[config.mk]
export PLATFORM = asap7
export DESIGN_NAME = output_unit
export DESIGN_NICKNAME = d
export VERILOG_FILES = /design/src/rtl/router_pkg.sv /design/src/rtl/sfifo.sv /design/src/rtl/output_unit.sv
export SDC_FILE = /design/constraint.sdc
export NUM_CORES = 1
export LEC_CHECK = 0
export ABC_AREA = 1
export BUFFER_PORTS_ARGS = -buffer_cell BUFx3_ASAP7_75t_R
export CAP_MARGIN = 15
export CORE_MARGIN = 1
export CORE_UTILIZATION = 52
export CORNER = BC
export CTS_CLUSTER_DIAMETER = 25
export DETAILED_ROUTE_END_ITERATION = 12
export GPL_ROUTABILITY_DRIVEN = 0
export PLACE_DENSITY = 0.81
export SYNTH_ARGS = -nofsm -noshare
export SYNTH_HDL_FRONTEND = slang
export SYNTH_HIERARCHICAL = 1
export SYNTH_MINIMUM_KEEP_SIZE = 0
export SYNTH_SLANG_ARGS = --single-unit
export TNS_END_PERCENT = 1
[constraint.sdc]
# times in ps, capacitances in fF
create_clock -name clk -period 297 [get_ports clk]
set_input_delay 29.7 -clock clk [delete_from_list [all_inputs] [get_ports clk]]
set_output_delay 29.7 -clock clk [all_outputs]
set_load 2 [all_outputs]
[src/rtl/router_pkg.sv]
// Shared router types: flit layout plus the output-unit FSM states and error bit indices.
package router_pkg;

    localparam int unsigned FLIT_SIZE = 16;

    typedef enum logic [1:0] {
        HEAD_FLIT = 2'd0,
        BODY_FLIT = 2'd1,
        TAIL_FLIT = 2'd2,
        RSVD_FLIT = 2'd3
    } FLIT_TYPE_t;

    // MSB is the valid bit, followed by the flit type.
    typedef struct packed {
        logic                   valid;
        FLIT_TYPE_t             flit_type;
        logic [FLIT_SIZE-4:0]   payload;
    } FLIT_t;

    typedef enum logic [2:0] {
        OU_IDLE,
        OU_REQ,
        OU_RETRY,
        OU_SEND,
        OU_DONE
    } OU_STATE_t;

    localparam int unsigned OU_ACK_TIMEOUT  = 15;
    localparam int unsigned OU_ERR_TIMEOUT  = 0;
    localparam int unsigned OU_ERR_OVERFLOW = 1;

endpackage

[src/rtl/sfifo.sv]
// Synchronous show-ahead FIFO with 2**ADDR_WIDTH entries; rdata is the current head.
module sfifo #(
    parameter int unsigned DATA_WIDTH = 16,
    parameter int unsigned ADDR_WIDTH = 3
) (
    input  logic                  clk,
    input  logic                  reset_n,
    input  logic                  push,
    input  logic                  pop,
    input  logic [DATA_WIDTH-1:0] wdata,
    output logic [DATA_WIDTH-1:0] rdata,
    output logic                  full,
    output logic                  empty
);
    localparam int unsigned Depth = 2 ** ADDR_WIDTH;

    logic [DATA_WIDTH-1:0] mem [Depth];
    logic [ADDR_WIDTH-1:0] wr_ptr;
    logic [ADDR_WIDTH-1:0] rd_ptr;
    logic [ADDR_WIDTH:0]   count;
    logic                  do_push;
    logic                  do_pop;

    assign do_push = push && !full;
    assign do_pop  = pop && !empty;
    assign full    = count[ADDR_WIDTH];
    assign empty   = (count == '0);
    assign rdata   = mem[rd_ptr];

    always_ff @(posedge clk) begin
        if (do_push) begin
            mem[wr_ptr] <= wdata;
        end
    end

    always_ff @(posedge clk or negedge reset_n) begin
        if (!reset_n) begin
            wr_ptr <= '0;
            rd_ptr <= '0;
            count  <= '0;
        end else begin
            if (do_push) begin
                wr_ptr <= wr_ptr + 1'b1;
            end
            if (do_pop) begin
                rd_ptr <= rd_ptr + 1'b1;
            end
            if (do_push && !do_pop) begin
                count <= count + 1'b1;
            end else if (do_pop && !do_push) begin
                count <= count - 1'b1;
            end
        end
    end

endmodule

[src/rtl/output_unit.sv]
// Egress port: buffers whole packets from the crossbar and bursts each one downstream
// after a req/ack link grant, retrying the request when the ack times out.
module output_unit #(
    parameter int unsigned FLIT_SIZE   = router_pkg::FLIT_SIZE,
    parameter int unsigned DEPTH       = 8,
    parameter int unsigned ACK_TIMEOUT = router_pkg::OU_ACK_TIMEOUT
) (
    input  logic                 clk,
    input  logic                 reset_n,
    input  logic                 i_switch_valid,
    input  logic [FLIT_SIZE-1:0] i_switch_flit,
    output logic                 o_switch_ready,
    output logic                 o_port_busy,
    output logic                 o_packet_sent,
    output logic                 o_downstream_req,
    input  logic                 i_downstream_ack,
    output logic [FLIT_SIZE-1:0] o_flit,
    output logic [1:0]           o_err
);
    import router_pkg::*;

    localparam int unsigned AW   = $clog2(DEPTH);
    localparam int unsigned CntW = $clog2(ACK_TIMEOUT + 1);
    localparam logic [FLIT_SIZE-1:0] ValidBit = {1'b1, {(FLIT_SIZE-1){1'b0}}};

    OU_STATE_t            state;
    logic [FLIT_SIZE-1:0] head;
    logic                 full;
    logic                 empty;
    logic                 push;
    logic                 pop;
    logic                 push_tail;
    logic                 pop_tail;
    logic [AW:0]          tail_cnt;
    logic [CntW-1:0]      to_cnt;

    assign push      = i_switch_valid && !full && i_switch_flit[FLIT_SIZE-1];
    assign pop       = (state == OU_SEND) && !empty;
    assign push_tail = push && (FLIT_TYPE_t'(i_switch_flit[FLIT_SIZE-2 -: 2]) == TAIL_FLIT);
    assign pop_tail  = pop && (FLIT_TYPE_t'(head[FLIT_SIZE-2 -: 2]) == TAIL_FLIT);

    assign o_switch_ready   = !full;
    assign o_port_busy      = (state != OU_IDLE);
    assign o_downstream_req = (state inside {OU_REQ, OU_SEND});

    sfifo #(
        .DATA_WIDTH (FLIT_SIZE),
        .ADDR_WIDTH (AW)
    ) u_fifo (
        .clk     (clk),
        .reset_n (reset_n),
        .push    (push),
        .pop     (pop),
        .wdata   (i_switch_flit),
        .rdata   (head),
        .full    (full),
        .empty   (empty)
    );

    // Number of complete packets sitting in the buffer.
    always_ff @(posedge clk or negedge reset_n) begin
        if (!reset_n) begin
            tail_cnt <= '0;
        end else if (push_tail && !pop_tail) begin
            tail_cnt <= tail_cnt + 1'b1;
        end else if (pop_tail && !push_tail) begin
            tail_cnt <= tail_cnt - 1'b1;
        end
    end

    always_ff @(posedge clk or negedge reset_n) begin
        if (!reset_n) begin
            state         <= OU_IDLE;
            to_cnt        <= '0;
            o_flit        <= '0;
            o_packet_sent <= 1'b0;
            o_err         <= '0;
        end else begin
            o_packet_sent <= 1'b0;
            // A packet longer than the buffer can never complete: flag it and stay stuck.
            if (full && (tail_cnt == '0)) begin
                o_err[OU_ERR_OVERFLOW] <= 1'b1;
            end
            case (state)
                OU_IDLE: begin
                    if (tail_cnt != '0) begin
                        state  <= OU_REQ;
                        to_cnt <= '0;
                    end
                end
                OU_REQ: begin
                    if (i_downstream_ack) begin
                        state  <= OU_SEND;
                        to_cnt <= '0;
                    end else if (to_cnt == CntW'(ACK_TIMEOUT - 1)) begin
                        state                 <= OU_RETRY;
                        o_err[OU_ERR_TIMEOUT] <= 1'b1;
                    end else begin
                        to_cnt <= to_cnt + 1'b1;
                    end
                end
                OU_RETRY: begin
                    to_cnt <= '0;
                    state  <= OU_REQ;
                end
                OU_SEND: begin
                    if (pop) begin
                        o_flit <= head | ValidBit;
                        if (pop_tail) begin
                            state         <= OU_DONE;
                            o_packet_sent <= 1'b1;
                        end
                    end
                end
                OU_DONE: begin
                    o_flit <= '0;
                    state  <= OU_IDLE;
                end
                default: state <= OU_IDLE;
            endcase
        end
    end

endmodule

==> results of run 1 <==
area by class of cell:
cell class              instances  area [um^2]
flip-flops and latches        160         50.2
fillers                      1151         90.4
tie cells                      40         1.75
clock buffers                  19         3.83
repair buffers                 94         7.98
well taps                     110         3.21
inverters                     156         7.06
multi-input cells             550         55.0
clock inverters                13         2.03
worst max-delay path, stage by stage, from the launching register on:
cell and delay, ps:
DFFASRHQNx1 48, INVx2 22, OA21x2 21, OA21x2 16, OAI21x1 8, NAND2x1 13
INVx1 8, NOR2x1 14, AOI21x1 13, INVx1 11, FAx1 15, INVx1 17
OAI21x1 14, INVx1 10, OAI21x1 8, NAND2x1 11
per-layer routing:
layer | vias to the layer above | part of all wire, %
M1 | 3057 | -
M2 | 4158 | 42
M3 | 361 | 48
M4 | 24 | 9.1
M5 | 0 | 1.3
M6 | 0 | 0
M7 | - | 0
worst max path at each step:
stage	depth (start not counted)	slack (ps)	start	end
floorplan	17	26	u_fifo/rd_ptr[0]	tail_cnt[2]
finish	15	31	u_fifo/rd_ptr[0]	tail_cnt[2]
CTS	15	32	u_fifo/rd_ptr[0]	tail_cnt[2]
global route	15	19	u_fifo/rd_ptr[0]	tail_cnt[2]
global placement	15	40	u_fifo/rd_ptr[0]	tail_cnt[2]
detailed placement	15	36	u_fifo/rd_ptr[0]	tail_cnt[2]
per-stage QoR:
step,hold slack (ps),util (%),area [um^2],cells
finish,6.77,59.2,131,1142
CTS,4.95,59.2,131,1142
detailed placement,37.6,55.4,123,1077
floorplan,12.8,-,118,955
global route,4.08,59.2,131,1142
global placement,37.6,55.4,123,1077
where the power goes:
group	total (mW)	internal (mW)	switching, mW	leakage (nW)
combinational	1.96	0.878	1.08	46.2
clock	0.739	0.392	0.347	4.58
sequential	1.61	1.42	0.189	23.0
cell usage in the layout (no fill, tap or decap), drive strengths merged:
master	count
OR4	2
XOR2	8
AO32	15
OAI21	36
AOI22	3
NAND2	111
AND3	8
AND2	7
BUF	113
CKINVDC	4
DFFASRHQN	40
NAND3	5
AND4	1
AOI221	6
OA21	79
OAI22	1
NOR2	127
NOR3	1
FA	2
AO21	117
TIEHI	40
OR2	1
XNOR2	2
INV	165
AO22	6
DFFHQN	120
AOI21	12
sequential cells by signal, indices dropped and copies added (netlist names):
| name | cells |
|---|---|
| o_packet_sent | 1 |
| o_flit | 16 |
| u_fifo/wr_ptr | 3 |
| tail_cnt | 4 |
| u_fifo/rd_ptr | 3 |
| u_fifo/count | 4 |
| state | 3 |
| u_fifo/mem | 120 |
| o_err | 2 |
| to_cnt | 4 |
==> run_results.csv, run 1 <==
group,metric,value,unit
setup_path,r2r_end,"tail_cnt[2]",
sta,slew_headroom,55.9,%
clock_network,cts_buffers,17,
clock_network,ctsResizeCount,0,
finish,final_nets,1041,
drt,wirelength_m2,850,um
setup_path,arrival,312,ps
drt,ant_nets,0,
sta,setup_ws,31.2,ps
logic_synthesis,syn_avg_cell_area,0.127,um^2
setup_path,crit_type,"register to register",
grt,grt-busiest-layer,"M2",
worst_hold_path,min_path_type,"primary input to register",
sta,slew_viol_final,0,
drt,vias,7600,
grt,grt_max_degree,41,
floorplan,dieArea,288,um^2
setup_path,worstPathRequired,343,ps
clock_network,ctsHoldBuffers,33,
clock_network,cts.sinks,160,
drt,vias_per_cell,6.65,
placement,dp_hpwl,1380,um
finish,antenna_cells,0,
power,power_density,32900,nW/um^2
clock_network,clock_latency,62,ps
grt,m4_usage,2.08,%
floorplan,start_util,52.6,%
finish,drive_gt1_share,25.9,%
drt,drc,0,
logic_synthesis,synth-warning-count,33,
power,finalPower,4.31,mW
clock_network,h-tree-depth,4,
floorplan,die_h,17.0,um
power,ir_worst_vdd,0.00806,V
floorplan,boundaryPins,42,
setup_path,endpoint_kind,"register",
drt,wl,2030,um
setup_path,reg2reg_depth,15,
finish,area_growth,12.5,%
clock_network,postCtsSetupBuffers,0,
grt,grt_pass1_wl,3290,um
sta,min_period,266,ps
worst_hold_path,hold-path-cell-count,4,
setup_path,reg2reg_setup_slack,31,ps
status,outcome,"finished clean",
sta,fin_tns_setup,0,ps
job,maxCapViolations,0,
grt,grt.total_usage,8.86,%
worst_hold_path,min_from,"i_switch_flit[11]",
logic_synthesis,syn_area,116,um^2
sta,fmax,3760,MHz
worst_hold_path,min_to,"u_fifo/mem[7][11]",
sta,rsz0062_at_grt,"false",
drt,route.m4.wl,184,um
grt,grt_use_m3,17.1,%
grt,grt_overflow,0,
logic_synthesis,syn_inst,917,
clock_network,cts_tree,"built",
power,leakage,73.7,nW
drt,drt_iter0_drc,189,
floorplan,num_rows,55,
sta,setup_viol,0,
clock_network,path_clk_slew,13,ps
drt,wl_m3,968,um
drt,dr.pass1.iters,4,
sta,finalHoldViolCount,0,
setup_path,cp_max_fo,10,
floorplan,fp.dieW,17.0,um
setup_path,start_kind,"register",
placement,port_buffers,41,
grt,grt_util_m2,22.4,%
placement,place_ws,36.3,ps
sta,worst_pin_slew,141,ps
grt,grt_pass1_vias,6912,
sta,fin_crit_sh,89.5,%
clock_network,ctsRootBufferMaster,"BUFx4",
sta,clock_skew,3.69,ps
clock_network,clk_path_buf_depth,2,
setup_path,regToRegStartpoint,"u_fifo/rd_ptr[0]",
drt,avgRoutedWirePerCell,1.78,um
floorplan,fp.coreArea,221,um^2
Note: power is estimated with default switching activity, not from simulation.
==> run 2, diff against run 1 <==
PLACE_DENSITY = 0.71   (was 0.81)
==> run 2 against run 1 <==
Effect of this change:
- power is 1.7% higher
- wire length is 5.7% higher
- clock power is 9.7% higher
- cell count hardly changed
- first-iteration DRC count is 6.3% lower
- critical endpoint is now u_fifo/count[2]
- highest routed layer unchanged
==> run_results.csv, run 2 (synthesized netlist as in run 1, its figures left out) <==
group,metric,value,unit
finish,fin_cells,1143,
placement,dpl-instance-area,123,um^2
finish,final_area,131,um^2
clock_network,cts_buffers,17,
setup_path,crit_type,"register to register",
clock_network,ctsRootBufferMaster,"BUFx4",
placement,numPlacedInstances,1078,
sta,slew_viol_final,0,
clock_network,postCtsSetupBuffers,0,
finish,fill_cells,1196,
drt,wl,2140,um
sta,min_period,265,ps
finish,final_common_cell,"INVx1",
sta,fin_crit_sh,89.1,%
finish,largest_reg_flops,120,
finish,mostFrequentLayoutCells,"INVx1 (143), NOR2x1 (122), DFFHQNx1 (120)",
sta,slew_headroom,55.5,%
grt,grt.total_usage,9.32,%
setup_path,cp_slowest_cell,"DFFASRHQNx1",
sta,fin_tns_setup,0,ps
floorplan,start_util,52.6,%
power,ir_worst_vdd,0.00759,V
floorplan,num_rows,55,
sta,rsz0062_at_grt,"false",
sta,worst_hold_slack,5.16,ps
clock_network,cts.sinks,160,
finish,area_growth,12.3,%
drt,vias,7631,
floorplan,fp.dieW,17.0,um
setup_path,critPathTopFamily,"simple AND/OR/NAND/NOR gates",
worst_hold_path,min_path_type,"primary input to register",
grt,grt_overflow,0,
sta,finalHoldViolCount,0,
clock_network,path_clk_slew,14,ps
setup_path,path_buf_inv,1,
drt,drt_iter0_drc,177,
sta,worst_pin_slew,142,ps
finish,multi_input_area,55.0,um^2
setup_path,worst_path_largest_cell_delay,60,ps
grt,grt_pass1_vias,6741,
sta,clock_skew,4.60,ps
finish,regArea,50.2,um^2
drt,dr.pass1.iters,4,
clock_network,clock_latency,63,ps
setup_path,start_kind,"register",
status,outcome,"finished clean",
floorplan,boundaryPins,42,
power,leakage,74.8,nW
placement,dp_hpwl,1480,um
power,power_density,33500,nW/um^2
sta,setup_viol,0,
setup_path,cp_max_fo,6,
setup_path,path_cells,"NOR2x2 -> NAND2x2 -> NOR2x2 -> OAI21x1 -> NAND2x1 -> FAx1 -> INVx1 -> AOI21x1 -> OAI21x1 -> NAND2x1",
floorplan,die_h,17.0,um
clock_network,clk_path_buf_depth,2,
clock_network,ctsResizeCount,0,
clock_network,ctsHoldBuffers,33,
clock_network,h-tree-depth,4,
setup_path,endpoint_kind,"register",
setup_path,arrival,312,ps
finish,top_register,"u_fifo/mem",
finish,final_util,59.1,%
floorplan,dieArea,288,um^2
floorplan,fp.coreArea,221,um^2
grt,grt_max_degree,43,
finish,drive_gt1_share,25.9,%
drt,drc,0,
sta,fmax,3780,MHz
finish,antenna_cells,0,
setup_path,worstPathRequired,345,ps
placement,port_buffers,41,
drt,avgRoutedWirePerCell,1.87,um
clock_network,cts_tree,"built",
finish,final_nets,1042,
job,maxCapViolations,0,
drt,ant_nets,0,
finish,largestRegisters,"u_fifo/mem (120), o_flit (16)",
grt,grt_pass1_wl,3410,um
drt,vias_per_cell,6.68,
-- run 2: metrics by stage --
| stage | total power [mW] | setup slack (ps) |
|---|---|---|
| after floorplan | 3.34 | 26.2 |
| after global placement | 3.57 | 38.9 |
| after detailed placement | 3.58 | 36.4 |
| after CTS | 4.39 | 32.7 |
| after global routing | 4.52 | 19.8 |
| final | 4.38 | 32.5 |
-- run 2: final cells by class --
cell class                      count  area share (%)
Clock inverter                      9           0.647
Tap cell                          110            2.45
Timing Repair Buffer               95            6.17
Multi-Input combinational cell    550            42.0
Tie cell                           40            1.34
Sequential cell                   160            38.4
Inverter                          156            5.40
Clock buffer                       23            3.62
-- run 2: path summary, 6_finish.rpt --
kind | startpoint | end | slack, ps | depth (start not counted)
max | state[0] | u_fifo/count[2] | 32 | 10
min | i_switch_flit[0] | u_fifo/mem[7][0] | 5 | 4
max reg2reg | state[0] | u_fifo/count[2] | 32 | 10
min reg2reg | o_err[0] | o_err[0] | 38 | 1
max in group asynchronous | reset_n | o_flit[9] | 249 | 3
min in group asynchronous | reset_n | u_fifo/wr_ptr[0] | 10 | 3
-- run 2: worst register-to-register path: stages (launching register included) --
cell and delay (ps):
DFFASRHQNx1 60, NOR2x2 25, NAND2x2 19, NOR2x2 21, OAI21x1 20, NAND2x1 18
FAx1 33, INVx1 20, AOI21x1 14, OAI21x1 9, NAND2x1 11
-- run 2: metal layers --
metal / GRT usage [%] / wire, um / up-vias
M4: 2.76 / 168 / 39
M3: 18.1 / 1040 / 351
M2: 23.1 / 909 / 4180
M7: 0 / 0 / -
M6: 0 / 0 / 0
M1: - / - / 3061
M5: 1.72 / 28 / 0
-- run 2: power breakdown --
group	total (mW)	internal (mW)	switching, mW
registers	1.62	1.42	0.196
logic	1.95	0.875	1.07
clock network	0.811	0.467	0.344
==> run 3, diff against run 2 <==
RECOVER_POWER = 25   (was unset)
==> run 3 against run 2 <==
Effect of this change:
- maximum frequency is essentially flat
- first-iteration DRC count down 2.3%
- setup slack barely moved
- via count down 0.48%
- clock power about the same
- critical path depth did not move
- sequential cell count stayed put
- clock skew barely moved
- core utilization is 0.12 points lower
- design area shrank 0.20%
- non-clock buffer count unchanged
- largest cell class unchanged
==> run_results.csv, run 3 (synthesized netlist as in run 1, its figures left out) <==
group,metric,value,unit
status,outcome,"finished clean",
setup_path,start_kind,"register",
sta,min_period,265,ps
sta,slew_viol_final,0,
setup_path,critPathLaunch,"state[0]",
power,leakage,74.3,nW
finish,antenna_cells,0,
finish,area_growth,12.1,%
finish,largestRegisters,"u_fifo/mem (120), o_flit (16)",
clock_network,cts.sinks,160,
finish,largest_reg_flops,120,
sta,clock_skew,4.61,ps
placement,numPlacedInstances,1078,
worst_hold_path,min_from,"i_switch_flit[0]",
finish,fin_cells,1143,
sta,rsz0062_at_grt,"false",
finish,drive_gt1_share,25.9,%
drt,ant_nets,0,
sta,fmax,3780,MHz
setup_path,critPathCapture,"u_fifo/count[2]",
drt,vias,7594,
floorplan,dieArea,288,um^2
grt,grt_pass1_wl,3410,um
drt,dr.pass1.iters,4,
sta,worst_hold_slack,5.21,ps
clock_network,cts_tree,"built",
placement,dpl-instance-area,123,um^2
placement,place_ws,36.4,ps
grt,grt.total_usage,9.32,%
drt,route.m4.wl,166,um
sta,fin_crit_sh,89.1,%
floorplan,fp.coreArea,221,um^2
power,ir_worst_vdd,0.00758,V
grt,grt_pass1_vias,6741,
setup_path,endpoint_kind,"register",
placement,dp_hpwl,1480,um
setup_path,reg2reg_depth,10,
sta,slew_headroom,55.5,%
clock_network,ctsRootBufferMaster,"BUFx4",
drt,wirelength_m2,911,um
setup_path,cp_max_fo,6,
drt,vias_per_cell,6.64,
clock_network,clk_path_buf_depth,2,
sta,setup_ws,32.4,ps
drt,wl_m3,1040,um
finish,top_register,"u_fifo/mem",
clock_network,h-tree-depth,4,
floorplan,start_util,52.6,%
setup_path,r2r_end,"u_fifo/count[2]",
floorplan,num_rows,55,
power,power_density,33500,nW/um^2
drt,drc,0,
clock_network,cts_buffers,17,
drt,wl,2140,um
finish,mostFrequentLayoutCells,"INVx1 (143), NOR2x1 (122), DFFHQNx1 (120)",
floorplan,die_h,17.0,um
finish,final_nets,1042,
sta,fin_tns_setup,0,ps
drt,avgRoutedWirePerCell,1.87,um
setup_path,worstPathRequired,345,ps
clock_network,clock_latency,63,ps
sta,worst_pin_slew,142,ps
grt,grt_max_degree,43,
finish,final_common_cell,"INVx1",
setup_path,reg2reg_setup_slack,32,ps
worst_hold_path,min_path_type,"primary input to register",
setup_path,regToRegStartpoint,"state[0]",
drt,drt_iter0_drc,173,
setup_path,crit_type,"register to register",
sta,finalHoldViolCount,0,
floorplan,boundaryPins,42,
floorplan,fp.dieW,17.0,um
setup_path,arrival,312,ps
sta,setup_viol,0,
job,maxCapViolations,0,
placement,port_buffers,41,
clock_network,path_clk_slew,14,ps
finish,final_area,131,um^2
grt,grt_overflow,0,
## run 3: cell type report
class / instances / area (um^2)
timing repair buffer: 95 / 7.86
clock buffer: 23 / 4.74
sequential: 160 / 50.2
clock inverter: 9 / 0.846
inverter: 156 / 7.06
fill: 1199 / 90.8
tie: 40 / 1.75
tap: 110 / 3.21
multi-input combinational: 550 / 54.9
## run 3: how the worst min path moves through the flow
stage / to / slack (ps) / depth (start not counted)
2_1_floorplan: o_err[0] / 13 / 0
3_3_place_gp: o_err[0] / 37 / 1
6_report: u_fifo/mem[7][0] / 5 / 4
4_1_cts: u_fifo/mem[7][0] / 1 / 4
3_5_place_dp: o_err[0] / 37 / 1
5_1_grt: u_fifo/mem[7][0] / 2 / 4
## run 3: power breakdown
part / switching [mW] / internal [mW] / leakage, nW
clock network: 0.344 / 0.467 / 5.18
registers: 0.195 / 1.42 / 23.0
logic: 1.07 / 0.865 / 46.2
## run 3: timing repair
action	CTS	global route
hold buffers	33	0
setup buffers	0	0
resized for setup	0	0
endpoints found under the hold margin	103	0
## run 3: routing by layer
metal	part of all wire [%]	up-vias	GRT usage [%]
M1	-	3061	-
M2	43	4166	23.1
M3	48	329	18.1
M4	7.7	38	2.76
M5	1.3	0	1.72
M6	0	0	0
M7	0	-	0
## run 3: worst max-delay path, stage by stage, from the launching register on
cell and delay [ps]:
DFFASRHQNx1 60, NOR2x2 24, NAND2x2 19, NOR2x2 21, OAI21x1 19, NAND2x1 18, FAx1 32, INVx1 20
AOI21x1 14, OAI21x1 9, NAND2x1 11
## run 3: stage by stage
stage,util [%],power [mW]
2_1_floorplan,-,3.34
3_3_place_gp,55.5,3.57
3_5_place_dp,55.5,3.58
4_1_cts,59.1,4.39
5_1_grt,59.0,4.51
6_report,59.0,4.37
